## src/rtl/unpool1_stream.sv

```systemverilog
// 2x2 unpooling stage: one-row line buffer, FILL then two EMIT rows.
// Define UNPOOL1_ZERO_FILL_EN for zero-insertion instead of replication.
module unpool1_stream #(
  parameter int CH   = 20,
  parameter int W_IN = 12,
  parameter int H_IN = 12
) (
  input  logic                        clk,
  input  logic                        rst_n,
  input  logic                        in_valid,
  output logic                        in_ready,
  input  logic [CH-1:0]               in_data,
  output logic                        out_valid,
  input  logic                        out_ready,
  output logic [CH-1:0]               out_data,
  output logic [$clog2(2*H_IN)-1:0]   out_row,
  output logic [$clog2(2*W_IN)-1:0]   out_col,
  output logic                        out_last
);

  localparam int RW  = $clog2(2*H_IN);
  localparam int CW  = $clog2(2*W_IN);
  localparam int ICW = (W_IN > 1) ? $clog2(W_IN) : 1;
  localparam int RRW = (H_IN > 1) ? $clog2(H_IN) : 1;

  localparam logic [1:0] FILL  = 2'd0;
  localparam logic [1:0] EMIT0 = 2'd1;
  localparam logic [1:0] EMIT1 = 2'd2;

  logic [1:0]     state_q, state_d;
  logic [ICW-1:0] in_col_q, in_col_d;
  logic [RRW-1:0] r_q, r_d;
  logic           in_ready_q, in_ready_d;
  logic           out_valid_q, out_valid_d;
  logic [CH-1:0]  out_data_q, out_data_d;
  logic [RW-1:0]  out_row_q, out_row_d;
  logic [CW-1:0]  out_col_q, out_col_d;
  logic           out_last_q, out_last_d;

  logic [CH-1:0]  buf_q [W_IN];

  logic           in_fire, out_fire;
  logic           load, byp;
  logic [CW-1:0]  ncol;
  logic [RW-1:0]  nrow;
  logic [ICW-1:0] ridx;
  logic [CH-1:0]  rdat;

  assign in_fire  = in_valid && in_ready_q;
  assign out_fire = out_valid_q && out_ready;

  always_comb begin
    state_d     = state_q;
    in_col_d    = in_col_q;
    r_d         = r_q;
    in_ready_d  = in_ready_q;
    out_valid_d = out_valid_q;
    out_data_d  = out_data_q;
    out_row_d   = out_row_q;
    out_col_d   = out_col_q;
    out_last_d  = out_last_q;
    load        = 1'b0;
    byp         = 1'b0;
    ncol        = out_col_q + 1'b1;
    nrow        = out_row_q;
    unique case (state_q)
      FILL: begin
        in_ready_d = 1'b1;
        if (in_fire) begin
          in_col_d = in_col_q + 1'b1;
          if (in_col_q == ICW'(W_IN-1)) begin
            in_col_d    = '0;
            state_d     = EMIT0;
            in_ready_d  = 1'b0;
            out_valid_d = 1'b1;
            ncol        = '0;
            nrow        = RW'({r_q, 1'b0});
            load        = 1'b1;
            byp         = (W_IN == 1);
          end
        end
      end
      EMIT0, EMIT1: begin
        if (out_fire) begin
          if (out_col_q == CW'(2*W_IN-1)) begin
            if (state_q == EMIT0) begin
              state_d = EMIT1;
              ncol    = '0;
              nrow    = out_row_q + 1'b1;
              load    = 1'b1;
            end else begin
              state_d     = FILL;
              out_valid_d = 1'b0;
              in_ready_d  = 1'b1;
              out_last_d  = 1'b0;
              out_data_d  = '0;
              r_d = (r_q == RRW'(H_IN-1)) ? '0 : r_q + 1'b1;
            end
          end else begin
            load = 1'b1;
          end
        end
      end
      default: state_d = FILL;
    endcase
    ridx = ICW'(ncol >> 1);
    rdat = byp ? in_data : buf_q[ridx];
`ifdef UNPOOL1_ZERO_FILL_EN
    rdat = rdat & {CH{~nrow[0] & ~ncol[0]}};
`endif
    if (load) begin
      out_col_d  = ncol;
      out_row_d  = nrow;
      out_data_d = rdat;
      out_last_d = (nrow == RW'(2*H_IN-1)) &&
                   (ncol == CW'(2*W_IN-1));
    end
  end

  // Line buffer is deliberately unreset; EMIT only follows a full row write.
  always_ff @(posedge clk) begin
    if (in_fire) buf_q[in_col_q] <= in_data;
  end

  always_ff @(posedge clk or negedge rst_n) begin
    if (!rst_n) begin
      state_q     <= FILL;
      in_col_q    <= '0;
      r_q         <= '0;
      in_ready_q  <= 1'b0;
      out_valid_q <= 1'b0;
      out_data_q  <= '0;
      out_row_q   <= '0;
      out_col_q   <= '0;
      out_last_q  <= 1'b0;
    end else begin
      state_q     <= state_d;
      in_col_q    <= in_col_d;
      r_q         <= r_d;
      in_ready_q  <= in_ready_d;
      out_valid_q <= out_valid_d;
      out_data_q  <= out_data_d;
      out_row_q   <= out_row_d;
      out_col_q   <= out_col_d;
      out_last_q  <= out_last_d;
    end
  end

  assign in_ready  = in_ready_q;
  assign out_valid = out_valid_q;
  assign out_data  = out_data_q;
  assign out_row   = out_row_q;
  assign out_col   = out_col_q;
  assign out_last  = out_last_q;

endmodule
```

## config.mk

```make
export PLATFORM = ihp-sg13g2
export DESIGN_NAME = unpool1_stream
export DESIGN_NICKNAME = d
export VERILOG_FILES = /design/src/rtl/unpool1_stream.sv
export SDC_FILE = /design/constraint.sdc
export NUM_CORES = 1
export LEC_CHECK = 0
export BUFFER_PORTS_ARGS = -buffer_cell sg13g2_buf_2
export CORE_MARGIN = 18
export CORE_UTILIZATION = 42
export DETAILED_ROUTE_END_ITERATION = 16
export PLACE_DENSITY_LB_ADDON = 0.05
export SKIP_CTS_REPAIR_TIMING = 1
export SYNTH_ARGS = -nofsm -noshare
export SYNTH_HDL_FRONTEND = slang
export SYNTH_SLANG_ARGS = --single-unit
```

## constraint.sdc

```tcl
create_clock -name clk -period 1.9 [get_ports clk]
set_clock_uncertainty 0.2 [all_clocks]
set_input_delay 0.38 -clock clk [delete_from_list [all_inputs] [get_ports clk]]
set_output_delay 0.38 -clock clk [all_outputs]
set_load 0.02 [all_outputs]
```

Word-level counts from Yosys, hierarchy flattened
Memory sizes are Yosys's and may differ from the RTL's.
Cells that the tools add are included.
{ "classes": {"bitwise": 1, "n_reduce_logical": 15, "muxes": 47, "n_eq_ne": 13, "addsub": 4} }
{ "ops": {"columns": ["cell", "n"], "rows": [
  ["2-to-1 mux 20 bit", 5],
  ["2-to-1 mux 5 bit", 10],
  ["case mux 5 bit (2 select lines)", 2],
  ["2-to-1 mux 1 bit", 19],
  ["AND reduction 4 bit", 4],
  ["equality test 5 bit, second input constant", 3],
  ["!= test 2 bit, second input constant", 6],
  ["adder 5 x 1 -> 5 bit, second input constant", 2],
  ["2-to-1 mux 2 bit", 5],
  ["adder 4 x 1 -> 4 bit, second input constant", 2],
  ["equality test 4 bit, second input constant", 2],
  ["2-to-1 mux 4 bit", 2],
  ["nonzero test 2 bit", 4],
  ["case mux 1 bit (2 select lines)", 3],
  ["AND reduction 6 bit", 1],
  ["case mux 2 bit (2 select lines)", 1],
  ["logical AND 1 bit", 3],
  ["equality test 2 x 1 -> 1 bit, second input constant", 1],
  ["equality test 2 bit, second input constant", 1],
  ["logical NOT 2 bit", 1],
  ["AND reduction 2 bit", 1],
  ["OR reduction 2 bit", 1],
  ["NOT 1 bit", 1]
]} }
{ "word_totals": {"mem_count": 1, "ram_bits": 240, "wordCells": 90, "register_bits": 43, "output_inout_bits": 33, "inputBits": 24} }
{ "memory_table": {"columns": ["name", "depth", "width", "read_ports", "rd_clocked_by_memory_dff", "wr", "line_no", "rtl"], "rows": [
  ["buf_q", 12, 20, 1, 0, 1, "40", "logic [CH-1:0] buf_q [W_IN];"]
]} }

Longest topological paths before layout
Gate-level depths: netlist (run 1).
{ "depth": {"ltp_word": 8, "ltp_mapped": 11, "depth_no_buf": 6} }

Least setup slack after synthesis (run 1)
OpenSTA, ideal clock, no wires.
{ "synth_timing": {"path_type": "in2reg", "startpoint": "input port in_valid", "endpoint": "register out_data_q[4] (netlist: out_data[4])", "arrival_time_ps": 1367, "required_time_ps": 1581, "stages": 9, "path_buffers": 3, "path_slack_ps": 214, "setup_time_ps": 119, "cell_sequence": "and4_1 -> and3_2 -> buf_8 -> nor2_2 -> buf_8 -> buf_16 -> mux4_1 -> a22oi_1 -> a21o_1"} }
{ "synth_via": {"elab_chain_len": 5, "word_cells_on_any_way": 12, "classes_between": "eq/ne (1); mux (5); reduce/logical (5); memory (1)"} }
{ "synth_rtl": {"columns": ["item", "line_no", "rtl"], "rows": [
  ["start, declared", "10", "input logic in_valid,"],
  ["logical AND 1 bit *", "49", "assign in_fire = in_valid && in_ready_q;"],
  ["2-to-1 mux 5 bit or 2-to-1 mux 1 bit (tied branches)", "69", "if (in_fire) begin"],
  ["case mux 5 bit (2 select lines) or case mux 1 bit (2 select lines) (tied branches)", "66", "unique case (state_q)"],
  ["memory read (12 x 20 bit) (tied with other cells)", null, null],
  ["2-to-1 mux 20 bit or AND reduction 4 bit (tied branches)", null, null],
  ["end signal, assigned", "142", "out_data_q <= out_data_d;"],
  ["end, declared", "35", "logic [CH-1:0] out_data_q, out_data_d;"]
]} }
Mark *: on every way between the ends. The rest lies on a longest branch, timed or not.
A chain may end at the register's enable or synchronous reset.

Worst setup path after layout (run 1)
{ "layout_timing": {"startpoint": "register out_col_q[3] (netlist: out_col[3])", "endpoint": "register out_last_q (netlist: out_last)"} }
{ "layout_via": {"elab_chain_len": 8, "word_cells_on_any_way": 23, "classes_between": "add/sub (1); eq/ne (4); mux (13); reduce/logical (5)"} }
{ "layout_rtl": {"columns": ["item", "line_no", "rtl"], "rows": [
  ["start, declared", "37", "logic [CW-1:0] out_col_q, out_col_d;"],
  ["start signal, assigned", "144", "out_col_q <= out_col_d;"],
  ["adder 5 x 1 -> 5 bit", "64", "ncol = out_col_q + 1'b1;"],
  ["2-to-1 mux 5 bit", "86", "if (state_q == EMIT0) begin"],
  ["2-to-1 mux 5 bit", "85", "if (out_col_q == CW'(2*W_IN-1)) begin"],
  ["2-to-1 mux 5 bit", "84", "if (out_fire) begin"],
  ["case mux 5 bit (2 select lines)", "66", null],
  ["equality test 5 bit", "116", "(ncol == CW'(2*W_IN-1));"],
  ["logical AND 1 bit", "115", "out_last_d = (nrow == RW'(2*H_IN-1)) &&"],
  ["2-to-1 mux 1 bit", "111", "if (load) begin"],
  ["end signal, assigned", "145", "out_last_q <= out_last_d;"],
  ["end, declared", "38", "logic out_last_q, out_last_d;"]
]} }
Parallel ways exist; a longest one is shown, timed or not.

==> flow_summary.yaml, run 1 <==
power_and_ir_drop:
  peakVddDrop_mv: 11.2
  leakage_nw: 1940
  power.density_nw_per_um2: 872
  p_total_mw: 25.8
detailed_routing:
  drc: 0
  dr.pass1.iters: 5
  via_count: 9040
  via_per_inst: 5.54
  wirelength_um: 46100
  antenna_left: 0
  wire_per_inst_um: 28.2
  drtIter0Drc: 301
cts:
  root_buffer: "buf_8"
  cts_made_buffers: 45
  cts.htree.levels: 3
  cts_buffer_depth: 3
  clk_latency_ns: 0.31
  clk_pin_slew_ns: 0.03
  clock_sinks: 283
  tritoncts: "built"
critical_path:
  cpPeakStageDelay_ns: 0.27
  path_delay_family: "simple AND/OR/NAND/NOR gates"
  crit_chain: "nand4_1, xor2_1, or3_1, buf_1, nor4_1, nand4_1, o21ai_1"
  critPathArrivalTime_ns: 1.75
  cp-end-kind: "flop"
  r2r-end: "out_last$_DFFE_PN0P_"
  cpMostUsedCell: "nand4_1"
  cp.depth: 7
  reg2regPathDepth: 7
  crit_type: "reg2reg"
  cp_slowest_cell: "dfrbpq_1"
  critPathCapture: "out_last$_DFFE_PN0P_"
  critPathMaxFanout: 7
  r2r-start: "out_col[3]$_DFFE_PN0P_"
  reg2reg_slack_ns: 0.13
  cp_num_buf_inv: 1
  startpoint: "out_col[3]$_DFFE_PN0P_"
  startpoint_type: "flop"
  cp.required_ns: 1.87
yosys:
  postSynthAreaPerCell_um2: 20.2
  yosysWarnings: 1
  syn_inst: 1222
  synthFlopType: "dfrbpq_1"
  ys_ff_latch: 283
  syn_area_um2: 24700
  synth_cell_type_count: 37
  ys_seq_area_share_pct: 56.1
floorplan:
  coreArea_um2: 57600
  dieArea_um2: 77600
  ios: 57
  initial_core_util_pct: 42.9
  die_h_um: 279
  die_width_um: 279
  fp-row-count: 63
  tap-cell-count: 0
final_layout:
  area_growth_pct: 20.0
  nets: 1654
  final_cell_mix: "dfrbpq_1, tiehi, nand2_1"
  n_antenna_cell: 0
  final_cell_count_no_fill: 1633
  drive_gt1_share_pct: 12.4
  final_common_cell: "dfrbpq_1"
  fill_cells: 3153
sta:
  period_needed_ns: 1.77
  slew_headroom_pct: 84.2
  fmax_ghz: 0.564
  slew_viol_final: 0
  rsz0062_at_grt: "no"
  post-route-period-util_pct: 93.4
  finalSetupViolCount: 0
  drv_fanout: 0
  worst_pin_slew_ns: 0.397
  hold_violations: 0
min_path:
  holdCritPathClass: "in2reg"
place:
  dp_cells: 1580
  io_buffer_count: 56
  hpwl_um: 35100
  place_congestion: 0.469
grt:
  antenna_found_initial: 0
  grt_max_degree: 9
  globalRouteTotalUtil_pct: 7.85
  overflow: 0
  grt_pass1_vias: 9733
  grt_pass1_wl_um: 69800
run_status:
  outcome: "complete, no violations"
job:
  cap_violations: 0
how the worst min path moves through the flow:
stage | slack [ns] | start | depth (start not counted) | endpoint
2_1_floorplan | 0.07 | r_q[1]$_DFFE_PN0P_ | 1 | r_q[1]$_DFFE_PN0P_
3_3_place_gp | 0.09 | r_q[1]$_DFFE_PN0P_ | 1 | r_q[1]$_DFFE_PN0P_
3_5_place_dp | 0.09 | out_last$_DFFE_PN0P_ | 2 | out_last$_DFFE_PN0P_
4_1_cts | 0.04 | in_data[10] | 3 | buf_q[1][10]$_DFFE_PP_
5_1_grt | 0.05 | in_data[5] | 3 | buf_q[3][5]$_DFFE_PP_
6_report | 0.07 | in_data[5] | 3 | buf_q[7][5]$_DFFE_PP_
synth_stat cells, drive strengths merged (4+ instances only):
master | n | area share (%)
dfrbpq | 283 | 56
nand2 | 157 | 4.6
inv | 155 | 3.4
o21ai | 149 | 5.5
mux2 | 129 | 9.5
buf | 103 | 5.1
mux4 | 45 | 6.9
a21o | 39 | 2.0
nor2 | 25 | 0.82
a21oi | 22 | 1.0
a22oi | 22 | 0.97
and2 | 19 | 0.70
nand3 | 17 | 0.62
nand2b | 10 | 0.39
nor4 | 9 | 0.48
xnor2 | 7 | 0.41
xor2 | 6 | 0.35
nand4 | 5 | 0.22
nor2b | 5 | 0.20
nor3 | 4 | 0.18
state kept, by name, summed over array words and instances (netlist names):
name / flops
out_col: 5
r_q: 4
out_row: 5
in_col_q: 4
out_valid: 1
out_data: 20
buf_q: 240
in_ready: 1
state_q: 2
out_last: 1
metal layers:
layer	track usage (%)	vias to the layer above	routed length, µm	share of wire (%)
Metal5	0	-	10	0.022
Metal4	0	3	699	1.5
Metal3	13.7	72	21900	48
Metal1	-	4948	-	-
Metal2	18.1	4017	23400	51
per-stage QoR:
| stage | setup WS (ns) | area [µm²] | setup TNS [ns] | hold WS [ns] | utilization, % |
|---|---|---|---|---|---|
| after CTS | 0.0241 | 29600 | 0 | 0.0360 | 51.4 |
| final | 0.126 | 29600 | 0 | 0.0659 | 51.5 |
| after global placement | -0.106 | 27500 | -2.37 | 0.0875 | 47.8 |
| after floorplan | 0.214 | 26400 | 0 | 0.0703 | - |
| after detailed placement | -0.101 | 27500 | -2.32 | 0.0871 | 47.8 |
| after global routing | 0.0215 | 29600 | 0 | 0.0463 | 51.5 |
final cells by class:
type	instances	area, µm²	area share, %
timing repair buffer	225	2370	8.00
tie	240	1740	5.88
clock buffer	50	2070	6.99
inverter	155	844	2.85
multi-input combinational	680	8750	29.5
sequential	283	13900	46.8
tightest hold or removal path: stages:
cell and delay (ns):
buf_2 0.08, nand2_1 0.04, o21ai_1 0.04
power by group:
| part | switching, mW | internal (mW) | total [mW] |
|---|---|---|---|
| sequential | 0.753 | 11.9 | 12.7 |
| clock | 1.81 | 3.47 | 5.28 |
| combinational | 3.50 | 4.36 | 7.86 |
cells by family (layout without fill, tap and decap cells):
group                  after synthesis  count (layout)  share of synthesized area [%]
AO/OA/AOI/OAI                      234             234                           9.61
other                                1             240                         0.0294
XOR/XNOR                            13              13                          0.764
buffers and inverters              258             430                           8.49
flip-flops                         283             283                           56.1
multiplexers                       174             174                           16.4
AND/OR/NAND/NOR                    259             259                           8.60
No activity file was read; power rests on OpenSTA's default activity.
==> run 2: changes to the inputs <==
Settings changed: CORE_MARGIN 18 to 35.
==> run 2 against run 1 <==
  * Sequential power hardly changed
  * Utilization is 0.22 points higher
  * Design area rose by 0.62%
  * Final cell count shrank 0.12%
==> flow_summary.yaml, run 2 (synthesized netlist as in run 1, its figures left out) <==
final_layout:
  final_cell_mix: "dfrbpq_1, tiehi, nand2_1"
  drive_gt1_share_pct: 12.8
  final_common_cell: "dfrbpq_1"
  regMostFlops: "buf_q"
  nets: 1652
  area_growth_pct: 20.7
  largest_reg_flops: 240
  n_antenna_cell: 0
  utilization_pct: 51.7
min_path:
  hp-start: "in_data[4]"
  holdCritPathClass: "in2reg"
  hold-path-cell-count: 3
  hold_path_end: "buf_q[9][4]$_DFFE_PP_"
critical_path:
  crit_type: "reg2reg"
  critPathMaxFanout: 8
  cp_num_buf_inv: 3
  cp_slowest_cell: "dfrbpq_1"
  cp-end-kind: "flop"
  reg2regPathDepth: 9
  cp.required_ns: 1.88
  startpoint_type: "flop"
  r2r-end: "out_data[13]$_DFFE_PN0P_"
  reg2reg_slack_ns: 0.12
  path_delay_family: "simple AND/OR/NAND/NOR gates"
  critPathArrivalTime_ns: 1.76
  crit_chain: "nand3_1, nor4_2, buf_1, or3_1, nor2_1, buf_8, buf_8, a21o_1, a21o_1"
  r2r-start: "out_col[1]$_DFFE_PN0P_"
  cpPeakStageDelay_ns: 0.25
detailed_routing:
  antenna_left: 0
  via_per_inst: 5.48
  wirelength_um: 47300
  drc: 0
  dr.pass1.iters: 5
  via_count: 8944
  wire_per_inst_um: 29.0
  drtIter0Drc: 323
grt:
  antenna_found_initial: 0
  grt_pass1_wl_um: 71600
  grt_max_degree: 9
  grt_pass1_vias: 9774
  overflow: 0
  globalRouteTotalUtil_pct: 6.30
job:
  cap_violations: 0
floorplan:
  fp-row-count: 63
  die_width_um: 313
  tap-cell-count: 0
  die_h_um: 313
  coreArea_um2: 57700
  initial_core_util_pct: 42.8
  dieArea_um2: 97700
  ios: 57
sta:
  slew_headroom_pct: 85.5
  finalSetupViolCount: 0
  period_needed_ns: 1.78
  drv_fanout: 0
  slew_viol_final: 0
  hold_violations: 0
  worst_pin_slew_ns: 0.364
  post-route-period-util_pct: 93.7
  postLayoutSetupSlackWorst_ns: 0.120
  fmax_ghz: 0.562
  rsz0062_at_grt: "no"
place:
  hpwl_um: 36000
  place_congestion: 0.479
  io_buffer_count: 56
  dp_slack_ns: -0.0782
cts:
  root_buffer: "buf_8"
  cts.htree.levels: 3
  clk_pin_slew_ns: 0.03
  clk_latency_ns: 0.31
  clock_sinks: 283
  cts_buffer_depth: 3
  tritoncts: "built"
  cts_made_buffers: 45
run_status:
  outcome: "complete, no violations"
power_and_ir_drop:
  peakVddDrop_mv: 23.7
  power.density_nw_per_um2: 869
  leakage_nw: 1940
==> run 2: cell count changes in the layout (fill, tap and decap cells not counted), sizes merged <==
| cell | change |
|---|---|
| buf | -2 |
==> run 2: worst max path at each step <==
stage | from | to | slack (ns) | cells after the start
floorplan | in_valid | out_data[4]$_DFFE_PN0P_ | 0.21 | 9
global placement | in_valid | buf_q[11][11]$_DFFE_PP_ | -0.03 | 7
detailed placement | in_valid | buf_q[11][8]$_DFFE_PP_ | -0.08 | 7
CTS | out_col[1]$_DFFE_PN0P_ | out_data[13]$_DFFE_PN0P_ | 0.12 | 9
global route | in_col_q[0]$_DFFE_PN0P_ | out_data[13]$_DFFE_PN0P_ | 0.01 | 9
finish | out_col[1]$_DFFE_PN0P_ | out_data[13]$_DFFE_PN0P_ | 0.12 | 9
==> run 2: worst register-to-register path, stage delays in order, from the launching register on <==
cell and delay [ns]:
dfrbpq_1 0.25, nand3_1 0.15, nor4_2 0.21, buf_1 0.21, or3_1 0.17, nor2_1 0.08, buf_8 0.10, buf_8 0.09
a21o_1 0.11, a21o_1 0.10
==> run 2: per-layer routing <==
| layer | track usage [%] | vias up | routed length [µm] |
|---|---|---|---|
| Metal5 | 0 | - | 0 |
| Metal3 | 11.2 | 46 | 23000 |
| Metal1 | - | 4944 | - |
| Metal4 | 0.0474 | 0 | 320 |
| Metal2 | 14.2 | 3954 | 24000 |
==> run 2: layout make-up <==
class	count	area, µm²
fillers	3189	27900
flip-flops and latches	283	13900
multi-input cells	680	8750
repair buffers	223	2570
clock buffers	50	2070
tie cells	240	1740
inverters	155	844
==> run 2: stage by stage <==
step                      setup TNS [ns]  std cells  cell area, µm²  hold WS, ns  power (mW)
after floorplan                        0       1461           26400       0.0703        18.5
after global placement            -0.180       1581           27800       0.0911        20.8
after detailed placement          -0.686       1581           27800       0.0915        20.8
after CTS                              0       1631           29800       0.0348        26.2
after global routing                   0       1631           29800       0.0333        27.2
final                                  0       1631           29800       0.0691        25.9
==> run 2: power breakdown <==
group          total (mW)  switching, mW  internal [mW]
combinational        7.98           3.57           4.41
clock                5.27           1.80           3.47
sequential           12.7          0.746           11.9
total                25.9           6.11           19.8
==> run 3: changes to the inputs <==
--- a/config.mk
+++ b/config.mk
@@ -8,8 +8,9 @@
 export BUFFER_PORTS_ARGS = -buffer_cell sg13g2_buf_2
 export CORE_MARGIN = 35
-export CORE_UTILIZATION = 42
+export CORE_UTILIZATION = 45
 export DETAILED_ROUTE_END_ITERATION = 16
 export PLACE_DENSITY_LB_ADDON = 0.05
 export SKIP_CTS_REPAIR_TIMING = 1
+export SLEW_MARGIN = 20
 export SYNTH_ARGS = -nofsm -noshare
 export SYNTH_HDL_FRONTEND = slang
==> constraint.sdc (replaced) <==
create_clock -name clk -period 1.9 [get_ports clk]
set_clock_uncertainty 0.2 [all_clocks]
set_input_delay 0.19 -clock clk [delete_from_list [all_inputs] [get_ports clk]]
set_output_delay 0.19 -clock clk [all_outputs]
set_load 0.02 [all_outputs]
==> run 3 against run 2 <==
  * Combinational power down 4.0%
  * Fmax down 1.7%
  * Design area shrank 0.32%
  * Worst hold slack better by 0.013 ns
  * Critical path type is now in2reg
  * Non-clock buffer count grew 19
  * Highest routed layer unchanged
==> flow_summary.yaml, run 3 (synthesized netlist as in run 1, its figures left out) <==
critical_path:
  crit_type: "in2reg"
  cpPeakStageDelay_ns: 0.35
  crit_chain: "dlygate4sd3_1, buf_2, nand2_1, nor4_2, nor3_2, buf_2, buf_8, buf_1, mux2_1, a22oi_1, a21o_1"
  cp.required_ns: 1.89
  path_delay_family: "buffers and inverters"
  cp_num_buf_inv: 5
  cp-end-kind: "flop"
  cpMostUsedCell: "buf_2"
  critPathMaxFanout: 6
  critPathArrivalTime_ns: 1.80
  startpoint_type: "input pin"
  cp_slowest_cell: "dlygate4sd3_1"
sta:
  setup_tns_ns: 0
  post-route-period-util_pct: 95.3
  fmax_ghz: 0.552
  drv_fanout: 0
  postLayoutSetupSlackWorst_ns: 0.0888
  worst_pin_slew_ns: 0.553
  hold_violations: 0
  slew_viol_final: 0
  slew_headroom_pct: 78.0
  period_needed_ns: 1.81
  rsz0062_at_grt: "no"
  finalSetupViolCount: 0
power_and_ir_drop:
  leakage_nw: 1710
  peakVddDrop_mv: 47.6
  power.density_nw_per_um2: 859
detailed_routing:
  via_per_inst: 5.48
  dr_wl_metal3_um: 22900
  via_count: 9042
  drtIter0Drc: 311
  wl_metal2_um: 23200
  wl_metal4_um: 441
  antenna_left: 0
  drc: 0
  wire_per_inst_um: 28.2
  wirelength_um: 46600
  dr.pass1.iters: 4
final_layout:
  final_cell_mix: "dfrbpq_1, tiehi, nand2_1"
  drive_gt1_share_pct: 11.4
  fill_cells: 2880
  multi_input_area_um2: 8750
  final_common_cell: "dfrbpq_1"
  seqCellArea_um2: 13900
  regMostFlops: "buf_q"
  nets: 1671
  largest_reg_flops: 240
  area_growth_pct: 20.3
  n_antenna_cell: 0
cts:
  cts_buffer_depth: 3
  cts_made_buffers: 45
  clock_sinks: 283
  clk_latency_ns: 0.31
  clk_pin_slew_ns: 0.03
  cts.htree.levels: 3
  root_buffer: "buf_8"
  tritoncts: "built"
min_path:
  holdCritPathClass: "in2reg"
grt:
  grt_pass1_wl_um: 70100
  globalRouteTotalUtil_pct: 6.48
  grt_max_degree: 9
  antenna_found_initial: 0
  overflow: 0
  grt_pass1_vias: 9748
run_status:
  outcome: "complete, no violations"
floorplan:
  coreArea_um2: 54000
  initial_core_util_pct: 45.8
  dieArea_um2: 92600
  fp-row-count: 61
  tap-cell-count: 0
  die_h_um: 304
  ios: 57
  die_width_um: 304
place:
  dp_slack_ns: 0.0259
  place_congestion: 0.484
  io_buffer_count: 56
  hpwl_um: 35600
job:
  cap_violations: 0
## run 3: power breakdown
part	internal, mW	switching [mW]	total, mW
registers	11.9	0.686	12.6
logic	4.14	3.52	7.66
clock network	3.47	1.80	5.27
## run 3: path summary, 6_finish.rpt
| check | startpoint | to | slack (ns) | depth (start not counted) |
|---|---|---|---|---|
| max | out_ready | out_data[2]$_DFFE_PN0P_ | 0.09 | 11 |
| min | in_valid | in_col_q[0]$_DFFE_PN0P_ | 0.08 | 4 |
| max reg2reg | out_col[2]$_DFFE_PN0P_ | out_data[2]$_DFFE_PN0P_ | 0.11 | 9 |
| min reg2reg | r_q[1]$_DFFE_PN0P_ | r_q[1]$_DFFE_PN0P_ | 0.09 | 1 |
| max in group asynchronous | rst_n | out_data[10]$_DFFE_PN0P_ | 0.70 | 4 |
| min in group asynchronous | rst_n | r_q[3]$_DFFE_PN0P_ | 0.27 | 2 |
## run 3: tightest hold or removal path: cells and delay by family
kind,cells,cell delay [ns]
simple gates,2,0.23
buf+inv,1,0.07
xor+xnor,1,0.06
## run 3: layer usage
| metal | GRT usage (%) | vias up | share of wire (%) |
|---|---|---|---|
| Metal4 | 0 | 0 | 0.95 |
| Metal5 | 0 | - | 0 |
| Metal1 | - | 4964 | - |
| Metal3 | 11.8 | 53 | 49 |
| Metal2 | 14.4 | 4025 | 50 |
## run 3: final cells by class
type	count	area share, %
clock buffers	50	6.97
inverters	155	2.84
tie cells	240	5.86
repair buffers	242	8.30
flip-flops and latches	283	46.6
multi-input cells	680	29.4
## run 3: per-stage QoR
step	hold slack [ns]	area, µm²	utilization [%]	cells	total power [mW]
after CTS	-0.158	29300	54.3	1626	25.8
after floorplan	0.0703	26400	-	1461	18.5
after global routing	0.0862	29700	55.1	1650	26.8
final	0.0820	29700	55.1	1650	25.6
after global placement	0.0857	27300	50.5	1576	20.4
after detailed placement	0.0887	27300	50.5	1576	20.4
